`config.mk`:
```
export PLATFORM = asap7
export DESIGN_NAME = div_unit
export DESIGN_NICKNAME = d
export VERILOG_FILES = /design/src/rtl/div_unit_pkg.sv /design/src/rtl/div_unit.sv
export SDC_FILE = /design/constraint.sdc
export NUM_CORES = 1
export LEC_CHECK = 0
export BUFFER_PORTS_ARGS = -buffer_cell BUFx2_ASAP7_75t_R
export CAP_MARGIN = 10
export CORE_ASPECT_RATIO = 1.2
export CORE_MARGIN = 2.5
export CORE_UTILIZATION = 60
export CORNER = WC
export DETAILED_ROUTE_END_ITERATION = 16
export PLACE_DENSITY = 0.8
export SLEW_MARGIN = 15
export SYNTH_ARGS = -nofsm -noshare
export SYNTH_HDL_FRONTEND = slang
export SYNTH_SLANG_ARGS = --single-unit
```
`constraint.sdc`:
```
# times in ps, capacitances in fF
create_clock -name CLK -period 2570 [get_ports CLK]
set_input_delay 0 -clock CLK [delete_from_list [all_inputs] [get_ports CLK]]
set_output_delay 0 -clock CLK [all_outputs]
set_load 0.5 [all_outputs]
```
`src/rtl/div_unit_pkg.sv`:
```
// Shared definitions for the iterative divider: operand width, the FUNCT3
// encodings the pipeline decoder also uses, and the divider state type.
package div_unit_pkg;

    localparam int unsigned XLEN = 32;

    localparam logic [2:0] F3_DIV  = 3'b100;
    localparam logic [2:0] F3_DIVU = 3'b101;
    localparam logic [2:0] F3_REM  = 3'b110;
    localparam logic [2:0] F3_REMU = 3'b111;

    typedef enum logic [1:0] {
        ST_IDLE   = 2'd0,
        ST_CALC   = 2'd1,
        ST_FINISH = 2'd2
    } div_state_e;

    function automatic logic f3_is_rem(input logic [2:0] f3);
        return (f3 == F3_REM) || (f3 == F3_REMU);
    endfunction

    function automatic logic f3_is_signed(input logic [2:0] f3);
        return (f3 == F3_DIV) || (f3 == F3_REM);
    endfunction

endpackage

```
`src/rtl/div_unit.sv`:
```
// Multi-cycle restoring radix-2 divider for DIV/DIVU/REM/REMU.
// Special cases (divide by zero, signed overflow) complete without iterating.
module div_unit #(
    parameter int unsigned XLEN = div_unit_pkg::XLEN
) (
    input  logic            CLK,
    input  logic            RESET,
    input  logic            START,
    input  logic [2:0]      FUNCT3,
    input  logic [XLEN-1:0] DIVIDEND,
    input  logic [XLEN-1:0] DIVISOR,
    input  logic            FLUSH,
    output logic            BUSY,
    output logic            DONE,
    output logic [XLEN-1:0] RESULT
);
    import div_unit_pkg::*;

    localparam int unsigned   CW       = $clog2(XLEN);
    localparam logic [CW-1:0] CNT_LAST = CW'(XLEN - 1);

    div_state_e      state, state_next;
    logic            accept;

    logic            sel_rem;
    logic            neg_q;
    logic            neg_r;
    logic [XLEN-1:0] dmag;
    logic [XLEN-1:0] quo;
    logic [XLEN-1:0] rem;
    logic [CW-1:0]   cnt;

    logic            in_signed;
    logic            in_rem;
    logic            dvd_neg;
    logic            dvs_neg;
    logic            div_zero;
    logic            ovf;
    logic            special;
    logic [XLEN-1:0] special_res;
    logic [XLEN-1:0] dvd_mag;
    logic [XLEN-1:0] dvs_mag;

    logic [XLEN:0]   rsh;
    logic            ge;
    logic [XLEN-1:0] rem_step;
    logic [XLEN-1:0] quo_step;
    logic [XLEN-1:0] res_fix;

    always_comb begin
        in_signed   = f3_is_signed(FUNCT3);
        in_rem      = f3_is_rem(FUNCT3);
        dvd_neg     = in_signed && DIVIDEND[XLEN-1];
        dvs_neg     = in_signed && DIVISOR[XLEN-1];
        div_zero    = (DIVISOR == '0);
        ovf         = in_signed && (DIVIDEND == {1'b1, {(XLEN-1){1'b0}}}) && (DIVISOR == '1);
        special     = div_zero || ovf;
        special_res = div_zero ? (in_rem ? DIVIDEND : '1) : (in_rem ? '0 : DIVIDEND);
        dvd_mag     = dvd_neg ? -DIVIDEND : DIVIDEND;
        dvs_mag     = dvs_neg ? -DIVISOR : DIVISOR;
    end

    // One restoring step; the final step also feeds the sign fix-up directly
    // so RESULT is already valid in the FINISH cycle.
    always_comb begin
        rsh      = {rem, quo[XLEN-1]};
        ge       = (rsh >= {1'b0, dmag});
        rem_step = ge ? XLEN'(rsh - {1'b0, dmag}) : rsh[XLEN-1:0];
        quo_step = {quo[XLEN-2:0], ge};
        if (sel_rem)
            res_fix = neg_r ? -rem_step : rem_step;
        else
            res_fix = neg_q ? -quo_step : quo_step;
    end

    always_comb begin
        state_next = state;
        accept     = 1'b0;
        case (state)
            ST_IDLE: begin
                if (START) begin
                    accept     = 1'b1;
                    state_next = special ? ST_FINISH : ST_CALC;
                end
            end
            ST_CALC: begin
                if (cnt == '0)
                    state_next = ST_FINISH;
            end
            ST_FINISH: state_next = ST_IDLE;
            default:   state_next = ST_IDLE;
        endcase
        if (FLUSH) begin
            accept     = 1'b0;
            state_next = ST_IDLE;
        end
        BUSY = (state == ST_CALC);
        DONE = (state == ST_FINISH);
    end

    always_ff @(posedge CLK) begin
        if (RESET)
            state <= ST_IDLE;
        else
            state <= state_next;
    end

    always_ff @(posedge CLK) begin
        if (RESET) begin
            sel_rem <= 1'b0;
            neg_q   <= 1'b0;
            neg_r   <= 1'b0;
            dmag    <= '0;
            quo     <= '0;
            rem     <= '0;
            cnt     <= '0;
            RESULT  <= '0;
        end else if (!FLUSH) begin
            if (accept) begin
                sel_rem <= in_rem;
                neg_q   <= dvd_neg ^ dvs_neg;
                neg_r   <= dvd_neg;
                dmag    <= dvs_mag;
                quo     <= dvd_mag;
                rem     <= '0;
                cnt     <= CNT_LAST;
                if (special)
                    RESULT <= special_res;
            end else if (state == ST_CALC) begin
                quo <= quo_step;
                rem <= rem_step;
                cnt <= cnt - CW'(1);
                if (cnt == '0)
                    RESULT <= res_fix;
            end
        end
    end

endmodule

```
Word level (Yosys, flattened, before mapping)
Index checks and enable logic that the tools add are counted.
Cells by class
  muxes and demuxes: 26
  shift operators: 0
  add/subtract/negate cells: 6
  $mul: 0
  eq/ne operators: 10
  $lt $le $gt $ge: 1
  bitwise gates (word level): 2
  divide/modulo/power cells: 0
  reductions and logical operators: 17
Operators by type and width (number)
  32-bit 2-to-1 mux: 17
  32-bit negation: 4
  32-bit equality test (second input constant): 2
  33-bit by 32-bit >= comparator with 1-bit output: 1
  32-bit zero test: 1
  32-bit subtractor: 1
  5-bit 2-to-1 mux: 2
  3-bit equality test (second input constant): 3
  2-bit 2-to-1 mux: 3
  2-bit AND reduction: 3
  5-bit zero test: 1
  5-bit by 1-bit subtractor with 5-bit output (second input constant): 1
  1-bit logical AND: 4
  2-bit by 1-bit inequality test with 1-bit output (second input constant): 2
  2-bit one-hot mux with 2 select lines: 1
  4-bit AND reduction: 1
  2-bit nonzero test: 2
  1-bit logical OR: 3
  1-bit 2-to-1 mux: 3
  2-bit by 1-bit equality test with 1-bit output (second input constant): 1
  2-bit equality test (second input constant): 1
  2-bit zero test: 1
  2-bit inequality test (second input constant): 1
  2-bit OR reduction: 1
  other kinds (2): 2
Storage, ports and cells
  logic and storage cells: 71
  memory bits (writable): 0
  input port bits: 71
  bits in registers: 138
  output and inout bits: 34
  bits in latches: 0
  bits in read-only memories: 0
  memories kept: 0

Longest topological paths before layout
Gate-level depths: netlist (run 1).
  depth after elaboration: 8
  gate-level depth with buffers: 18
  depth with buffers taken out: 15

Least setup slack after synthesis (run 1)
Ideal clock, no wire load.
  path kind: reg2reg
  start point: reg dmag[10]
  end point: reg RESULT[20]
  cell stages (with the launch flop): 17
  setup time: 8.2 ps
  period minus slack after synthesis: 900.2 ps
  buffers on the path: 3
  slack: 1669.8 ps
  data arrival time: 892.0 ps
  data required time: 2561.8 ps
  path through: DFFHQNx1 XNOR2x2 AND4x1 AND4x1 AND5x1 AO221x1 OR2x2 BUFx2 OA21x2 XNOR2x2 OR4x1 BUFx3 OA21x2 XOR2x2 AO222x2 OA211x2 BUFx3
On the way
  longest elaborated chain between the ends: 8
  elaborated cells on any way between the ends: 11
  those cells by class: add/sub: 3; order compare: 1; mux: 7
Ends and longest elaborated chain
  start: declaration: RTL line div_unit.sv:28  | logic [XLEN-1:0] dmag;
  start signal: assignment: RTL line div_unit.sv:123  | dmag <= dvs_mag;
  32-bit subtractor / 33-bit by 32-bit >= comparator with 1-bit output (equally long branches): RTL line div_unit.sv:68, div_unit.sv:67
  32-bit 2-to-1 mux: RTL line div_unit.sv:68  | rem_step = ge ? XLEN'(rsh - {1'b0, dmag}) : rsh[XLEN-1:0];
  32-bit negation: RTL line div_unit.sv:71  | res_fix = neg_r ? -rem_step : rem_step;
  32-bit 2-to-1 mux: RTL line div_unit.sv:71
  32-bit 2-to-1 mux (*): RTL line div_unit.sv:70  | if (sel_rem)
  32-bit 2-to-1 mux (*): RTL line div_unit.sv:133  | if (cnt == '0)
  32-bit 2-to-1 mux (*): RTL line div_unit.sv:129  | end else if (state == ST_CALC) begin
  32-bit 2-to-1 mux (*): RTL line div_unit.sv:119  | if (accept) begin
  end signal: assignment: RTL line div_unit.sv:128  | RESULT <= special_res;
  end signal: assignment: RTL line div_unit.sv:134  | RESULT <= res_fix;
  end: declaration: RTL line div_unit.sv:15  | output logic [XLEN-1:0] RESULT
Every way passes the cells marked *; elsewhere a longest branch is shown, timed or not. The select of a mux whose other input is x is not followed.
A chain may end at the register's enable or synchronous reset.

Final worst setup path (run 1)
  start point: reg dmag[12]
  end point: reg RESULT[30]
The elaborated chain is that of the path after synthesis.

==> summary.md, run 1 <==
| Metric | Value |
|---|---|
| GRT Overall Usage | 11.70% |
| IO Count | 105 |
| Launch point of the worst path | dmag[12]$_SDFFE_PP0P_ |
| Min Tclk post-route | 1058 ps |
| Final Wtd Congestion | 0.6578 |
| Routed wire length | 5614 microns |
| Power per cell area | 769.2 nW/um^2 |
| Router iterations before antenna repair | 4 |
| Area of the multi-input gates | 148.1 sq um |
| Register area | 40.27 sq um |
| Clock sink count | 138 |
| Outcome | complete, no violations |
| Max Clock Freq | 945.2 MHz |
| Core ar. | 335.5 sq um |
| Clock buffer depth | 2 |
| M4 routed WL | 674 microns |
| Clk root buf | BUFx4 |
| Crit path kind | flip-flop to flip-flop |
| M3 routed WL | 2844 microns |
| Peak supply drop | 0.0004366 V |
| Final Max Slew Viols | 0 |
| TNS Setup | 0 ps |
| Grt ovf | 0 |
| CP endpoint | RESULT[30]$_SDFFE_PP0P_ |
| Worst R2R Setup Slack | 1512 ps |
| # Post-CTS Setup Buffers | 0 |
| CTS Buf Count | 17 |
| Via density | 8.549 |
| Synth Area per Inst | 0.1183 sq um |
| Synth-to-layout area growth | 9.285% |
| Depth of the most critical reg-to-reg path | 15 |
| Final Cycle Share | 41.17% |
| DR iter-0 viols | 422 |
| Nets | 1957 |
| Max-cap viol count | 0 |
| Avg WL per Cell | 2.747 microns |
| Final setup viols | 0 |
| Reg2reg end | RESULT[30]$_SDFFE_PP0P_ |
| Synth cell types | 40 |
| Vias in the first global route | 15190 |
| Drt drc | 0 |
| Chip height | 25.26 microns |
| Row cnt | 74 |
| Synthesis Warnings | 1 |
| M2 WL | 1902 microns |
| Post-Syn Nets | 1807 |
| Worst-path clk slew | 23 ps |
| Critical path startpoint category | flip-flop |
| Layout cell share with drive strength beyond 1 | 48.26% |
| CTS H-tree depth | 4 |
| DIE AREA | 552.8 sq um |
| Unrepaired setup endpoints after global routing | false |
| DP Wirelength | 4185 microns |
| Filler instances | 1690 |
| Routed Antenna Nets | 0 |
| Crit path DAT | 1177 ps |
| Leading cell type in the layout, fill and taps excluded | BUFx2 |
| CP endpoint kind | flip-flop |
| Largest net degree at the start of global routing | 69 |
| Number of cells produced by synthesis | 1735 |
| Cell area after synthesis | 205.2 sq um |
| Initial Utilization | 61.17% |
| Worst-skew pair later-pin latency | 128 ps |
| Worst reg2reg startpoint | dmag[12]$_SDFFE_PP0P_ |
| Hold WC Path Type | input port to flip-flop |
| Most frequent cells in the layout | BUFx2, XNOR2x2, AO21x1 |
| Worst rel slew slack | 18.48% |
| Vias | 17480 |
| Final Hold Fails | 0 |
| CTS resizes | 0 |
| Port Buffer Count | 104 |
| Overall Power | 0.0001725 W |
| Die Width | 21.88 microns |
| Leakage | 3053 nW |
| CP max FO | 25 |
| Hold_ws | 5.018 ps |
| # hold bufs at CTS | 156 |
| Final Skew | 8.313 ps |
| FF+latch count, synth | 138 |
| Slew @ Worst Pin | 260.9 ps |
| First-pass GRT wire length | 8364 microns |
| Seq/Total Area, Yosys | 19.61% |
| CTS tree | done |
| ANT cells | 0 |
| CP required | 2689 ps |
## final cells by class
type                       count  area share (%)
inverter                     128           2.509
multi-input combinational   1317           66.05
clock buffer                  21           1.996
clock inverter                 9          0.3185
tap                          148           1.924
timing repair buffer         283           9.250
sequential                   138           17.95
## cell usage after synthesis
cell type  count  area, sq um
NAND2x1      118        10.32
OA31x2        10        2.187
OR4x1         30        3.062
OA22x2         2       0.2916
AO21x1       139        12.16
MAJx2          8        1.050
OA21x2        91        9.287
BUFx2        141        10.28
OA221x2        1       0.2333
XOR2x2        33        5.293
NAND3x1       12        1.925
NOR2x1        49        4.287
OR3x1         77        6.736
AO221x1       26        3.791
INVx1        128        5.599
AND5x1        11        1.283
BUFx4          1       0.1021
AO32x1        15        1.750
AND4x1        41        4.184
OR5x1         17        1.983
AO22x1        22        2.887
OAI22x1       10        1.458
DFFHQNx1     138        40.24
XNOR2x2      145        23.26
OA222x2        7        1.225
AO222x2        4       0.6998
FAx1           1       0.2041
AOI21x1       26        3.033
BUFx3         10       0.8748
OAI21x1       25        2.916
AOI22x1       10        1.458
AOI211x1      14        2.449
AND2x2       130        11.37
OA211x2      115        13.41
AO211x2        8        1.866
OR2x2         40        3.499
AOI221x1       3       0.6124
AND3x1        65        5.686
NOR3x1         7        1.123
AO31x2         5        1.166
## sequential cells by signal, summed over array words and instances (netlist names)
| name | flops |
|---|---|
| neg_q | 1 |
| neg_r | 1 |
| sel_rem | 1 |
| dmag | 32 |
| state | 2 |
| RESULT | 32 |
| quo | 32 |
| cnt | 5 |
| rem | 32 |
## cells by family after synthesis
| group | after synthesis | share of synthesized area [%] |
|---|---|---|
| flip-flops | 138 | 19.61 |
| buffers and inverters | 280 | 8.212 |
| XOR/XNOR | 178 | 13.91 |
| adder cells (fa/ha/maj) | 9 | 0.6109 |
| AO/OA/AOI/OAI | 533 | 30.64 |
| AND/OR/NAND/NOR | 597 | 27.02 |
## stage by stage
step	cells	cell area (sq um)	setup slack [ps]	utilization [%]
global placement	1857	207.7	1552	61.89
global route	2044	224.3	1494	66.85
floorplan	1735	205.2	1670	-
finish	2044	224.3	1512	66.85
CTS	2043	224.2	1534	66.82
detailed placement	1857	207.7	1539	61.89
## how the worst min path moves through the flow
stage,slack [ps],cells after the start,start,endpoint
4_1_cts,0.3,5,DIVIDEND[22],RESULT[22]$_SDFFE_PP0P_
5_1_grt,0.2,6,DIVIDEND[27],RESULT[27]$_SDFFE_PP0P_
3_5_place_dp,62,3,FLUSH,state[0]$_SDFFE_PP0P_
3_3_place_gp,59,3,FLUSH,state[0]$_SDFFE_PP0P_
2_1_floorplan,25,2,FLUSH,state[0]$_SDFFE_PP0P_
6_report,5,6,DIVISOR[7],dmag[7]$_SDFFE_PP0P_
## worst max-delay path, cell delays in order, from the launching register on
cell	delay (ps)
DFFHQNx1	120
XNOR2x2	69
AND4x1	62
AND4x1	56
AND5x1	57
AO221x1	53
NOR2x1	46
BUFx2	85
NAND2x1	40
BUFx2	91
AND3x1	66
XNOR2x2	69
OR4x1	77
OR5x1	76
AND4x1	28
OA21x2	35
## layer usage
layer / share of wire, % / GRT usage, %
M7: 0.11 / 0.1208
M6: 0.071 / 0.01092
M5: 3.2 / 2.896
M4: 12 / 2.676
M3: 51 / 25.33
M2: 34 / 25.25
## report_power, final
part / internal (W) / leakage [nW] / total [W] / switching [W]
clock network: 0.0000299 / 104 / 0.0000516 / 0.0000216
registers: 0.0000533 / 362 / 0.0000574 / 0.00000372
logic: 0.0000318 / 2590 / 0.0000636 / 0.0000291
Note: power is estimated with default switching activity, not from simulation.
==> run 2, diff against run 1 <==
CORE_UTILIZATION = 56   (was 60)
PLACE_DENSITY = 0.78   (was 0.8)
clock period = 870 ps   (was 2570 ps; I/O delays follow)
==> run 2 against run 1 <==
- sequential power rose to 2.9 times the previous value
- global-route usage is 0.098 points lower
- worst setup slack got worse by 1500 ps
- cell count grew 7.4%
- critical path depth shrank 1
- sequential share of layout area down 0.94 points
- clock skew increased by 0.51 ps
- non-clock buffer count is 145 higher
- flip-flop and latch count unchanged
- largest power group unchanged
- wire length rose by 4.6%
- count of clock-buffer cells in the layout rose by 6
- register-to-register slack lost 1500 ps
==> summary.md, run 2 (same netlist as run 1, synthesis figures left out) <==
| Metric | Value |
|---|---|
| Power per cell area | 2259 nW/um^2 (+190%) |
| Vias in the first global route | 15980 (+5.2%) |
| Avg WL per Cell | 2.676 microns (-2.6%) |
| CTS H-tree depth | 4 (unchanged) |
| Dpl ws | -6.416 ps (-1546 ps) |
| IO Count | 105 (unchanged) |
| Sw Pwr | 0.0001646 W (+200%) |
| Cells after DPL | 1987 (+7.0%) |
| Leakage | 3340 nW (+9.4%) |
| Largest net degree at the start of global routing | 74 (+7.2%) |
| Depth of the most critical reg-to-reg path | 14 (-1) |
| Sequential Power Share | 31.0% (-2.2 points) |
| Final Wtd Congestion | 0.6545 (-0.50%) |
| DP Wirelength | 4452 microns (+6.4%) |
| Core ar. | 356.8 sq um (+6.3%) |
| Unrepaired setup endpoints after global routing | true |
| Clk root buf | BUFx4 |
| CP required | 989 ps (-1700 ps) |
| WHS Path Cells | 4 (-2) |
| Hold Startpoint | DIVISOR[0] |
| Overall Power | 0.0005348 W (+210%) |
| DIE AREA | 583.7 sq um (+5.6%) |
| Chip height | 25.97 microns (+2.8%) |
| Clock power frac | 31.9% (+2.0 points) |
| Via density | 8.297 (-3.0%) |
| Worst reg2reg startpoint | rem[2]$_SDFFE_PP0P_ |
| First-pass GRT wire length | 8713 microns (+4.2%) |
| WHS Endpoint | dmag[0]$_SDFFE_PP0P_ |
| Sw Share | 30.78% (-0.79 points) |
| GRT Overall Usage | 11.60% (-0.098 points) |
| Vias | 18210 (+4.2%) |
| Peak supply drop | 0.001086 V (+150%) |
| Synth-to-layout area growth | 15.34% |
| Layout cell share with drive strength beyond 1 | 52.28% (+4.0 points) |
| Crit path kind | flip-flop to flip-flop |
| CP max FO | 7 (-72%) |
| Drt drc | 0 (unchanged) |
| Final core occ | 66.35% (-0.50 points) |
| Final Hold Fails | 0 (unchanged) |
| CTS tree | done |
| Leading cell type in the layout, fill and taps excluded | BUFx2 |
| Grt ovf | 0 (unchanged) |
| Final setup viols | 0 (unchanged) |
| Outcome | complete, no violations |
| Slack of the critical path | 6.608 ps (-1505 ps) |
| Min Tclk post-route | 863.4 ps (-194.6 ps) |
| Die Width | 22.48 microns (+2.7%) |
| Final Non-Filler Cells | 2195 (+7.4%) |
| Final Skew | 8.826 ps (+0.5130 ps) |
| Area of the multi-input gates | 148.5 sq um (+0.24%) |
| Worst rel slew slack | 19.01% (+0.52 points) |
| CTS Buf Count | 17 (unchanged) |
| Max-cap viol count | 0 (unchanged) |
| Final Cycle Share | 99.24% (+58 points) |
| TNS Setup | 0 ps (unchanged) |
| Worst-path clk slew | 23 ps (about the same) |
| Filler instances | 1781 (+5.4%) |
| Row cnt | 76 (+2.7%) |
| Port Buffer Count | 104 (unchanged) |
| Crit path DAT | 982 ps (-195 ps) |
| ANT cells | 0 (unchanged) |
| Routed wire length | 5873 microns (+4.6%) |
| CP endpoint kind | flip-flop |
| Clock sink count | 138 (unchanged) |
| Routed Antenna Nets | 0 (unchanged) |
| Register area | 40.27 sq um (unchanged) |
| Critical path startpoint category | flip-flop |
| Hold WC Path Type | input port to flip-flop |
| Comb pwr share | 37.1% (+0.3 points) |
| Initial Utilization | 57.52% (-3.6 points) |
| Slew @ Worst Pin | 259.2 ps (-1.678 ps) |
| Worst-skew pair later-pin latency | 130 ps (+2 ps) |
| Clock buffer depth | 2 (unchanged) |
| Final Max Slew Viols | 0 (unchanged) |
| Max Clock Freq | 1158 MHz (+23%) |
| Reg2reg end | RESULT[20]$_SDFFE_PP0P_ |
| DR iter-0 viols | 538 (+27%) |
| Worst R2R Setup Slack | 7 ps (-1505 ps) |
| Internal | 0.0003669 W (+220%) |
| Router iterations before antenna repair | 4 (unchanged) |
| Most frequent cells in the layout | BUFx2, XNOR2x2, AO21x1 |
| Nets | 2102 (+7.4%) |
run 2: changes by cell type in the layout (fill, tap and decap cells not counted), moves of 4 or more:
| cell | change |
|---|---|
| INVx3 | -4 |
| BUFx3 | +16 |
| BUFx6f | +5 |
| BUFx2 | +127 |
run 2: stage by stage:
step	hold WS [ps]	area, sq um
after floorplan	25.21	205.4
after global placement	58.61	217.3
after detailed placement	59.08	217.3
after CTS	0.6658	234.8
after global routing	0.7542	236.7
final	1.444	236.7
run 2: worst max-delay path: stages, from the launching register on:
cell	delay, ps
DFFHQNx1	103
XOR2x2	71
AO211x2	38
AOI221x1	29
OR3x1	67
AO211x2	47
AND2x2	47
OR5x1	84
AO221x1	66
OR4x2	79
BUFx6f	33
OA21x2	37
XOR2x2	40
AO222x2	59
OA211x2	49
run 2: final cells by class:
type	count	area share [%]
inverter	128	2.383
tap	152	1.872
timing repair buffer	428	13.46
clock inverter	5	0.1848
clock buffer	27	2.359
multi-input combinational	1317	62.73
sequential	138	17.01
run 2: how the worst max path moves through the flow:
| stage | cells past startpoint | end | from | slack (ps) |
|---|---|---|---|---|
| 2_1_floorplan | 16 | RESULT[20]$_SDFFE_PP0P_ | dmag[20]$_SDFFE_PP0P_ | -16 |
| 3_3_place_gp | 15 | RESULT[28]$_SDFFE_PP0P_ | rem[7]$_SDFFE_PP0P_ | 5 |
| 3_5_place_dp | 15 | RESULT[28]$_SDFFE_PP0P_ | dmag[11]$_SDFFE_PP0P_ | -6 |
| 4_1_cts | 16 | RESULT[20]$_SDFFE_PP0P_ | rem[22]$_SDFFE_PP0P_ | -2 |
| 5_1_grt | 14 | RESULT[20]$_SDFFE_PP0P_ | rem[2]$_SDFFE_PP0P_ | -2 |
| 6_report | 14 | RESULT[20]$_SDFFE_PP0P_ | rem[2]$_SDFFE_PP0P_ | 7 |
run 2: repair_timing:
action	in CTS	in global routing
setup buffers	0	19
endpoints found under the hold margin	96	1
cloned	0	0
hold buffers	156	1
pin swaps	0	13
resized for setup	3	14
endpoints found under the setup margin	3	20
run 2: layer usage:
layer  vias to the layer above  global-route usage, %  wire, microns
M3                        1570                  24.34           2913
M7                           -                      0              0
M2                        9712                  25.40           1978
M5                           4                  3.500            231
M6                           0                0.03095              0
M4                         154                  2.693            749
M1                        6771                      -              -
run 2: power by group through the flow:
stage,logic (W),clock network [W],registers (W)
6_report,0.000198,0.000171,0.000166
5_1_grt,0.000204,0.000176,0.000166
4_1_cts,0.000192,0.000171,0.000166
3_5_place_dp,0.000181,0,0.000170
3_3_place_gp,0.000179,0,0.000170
2_1_floorplan,0.000152,0,0.000169
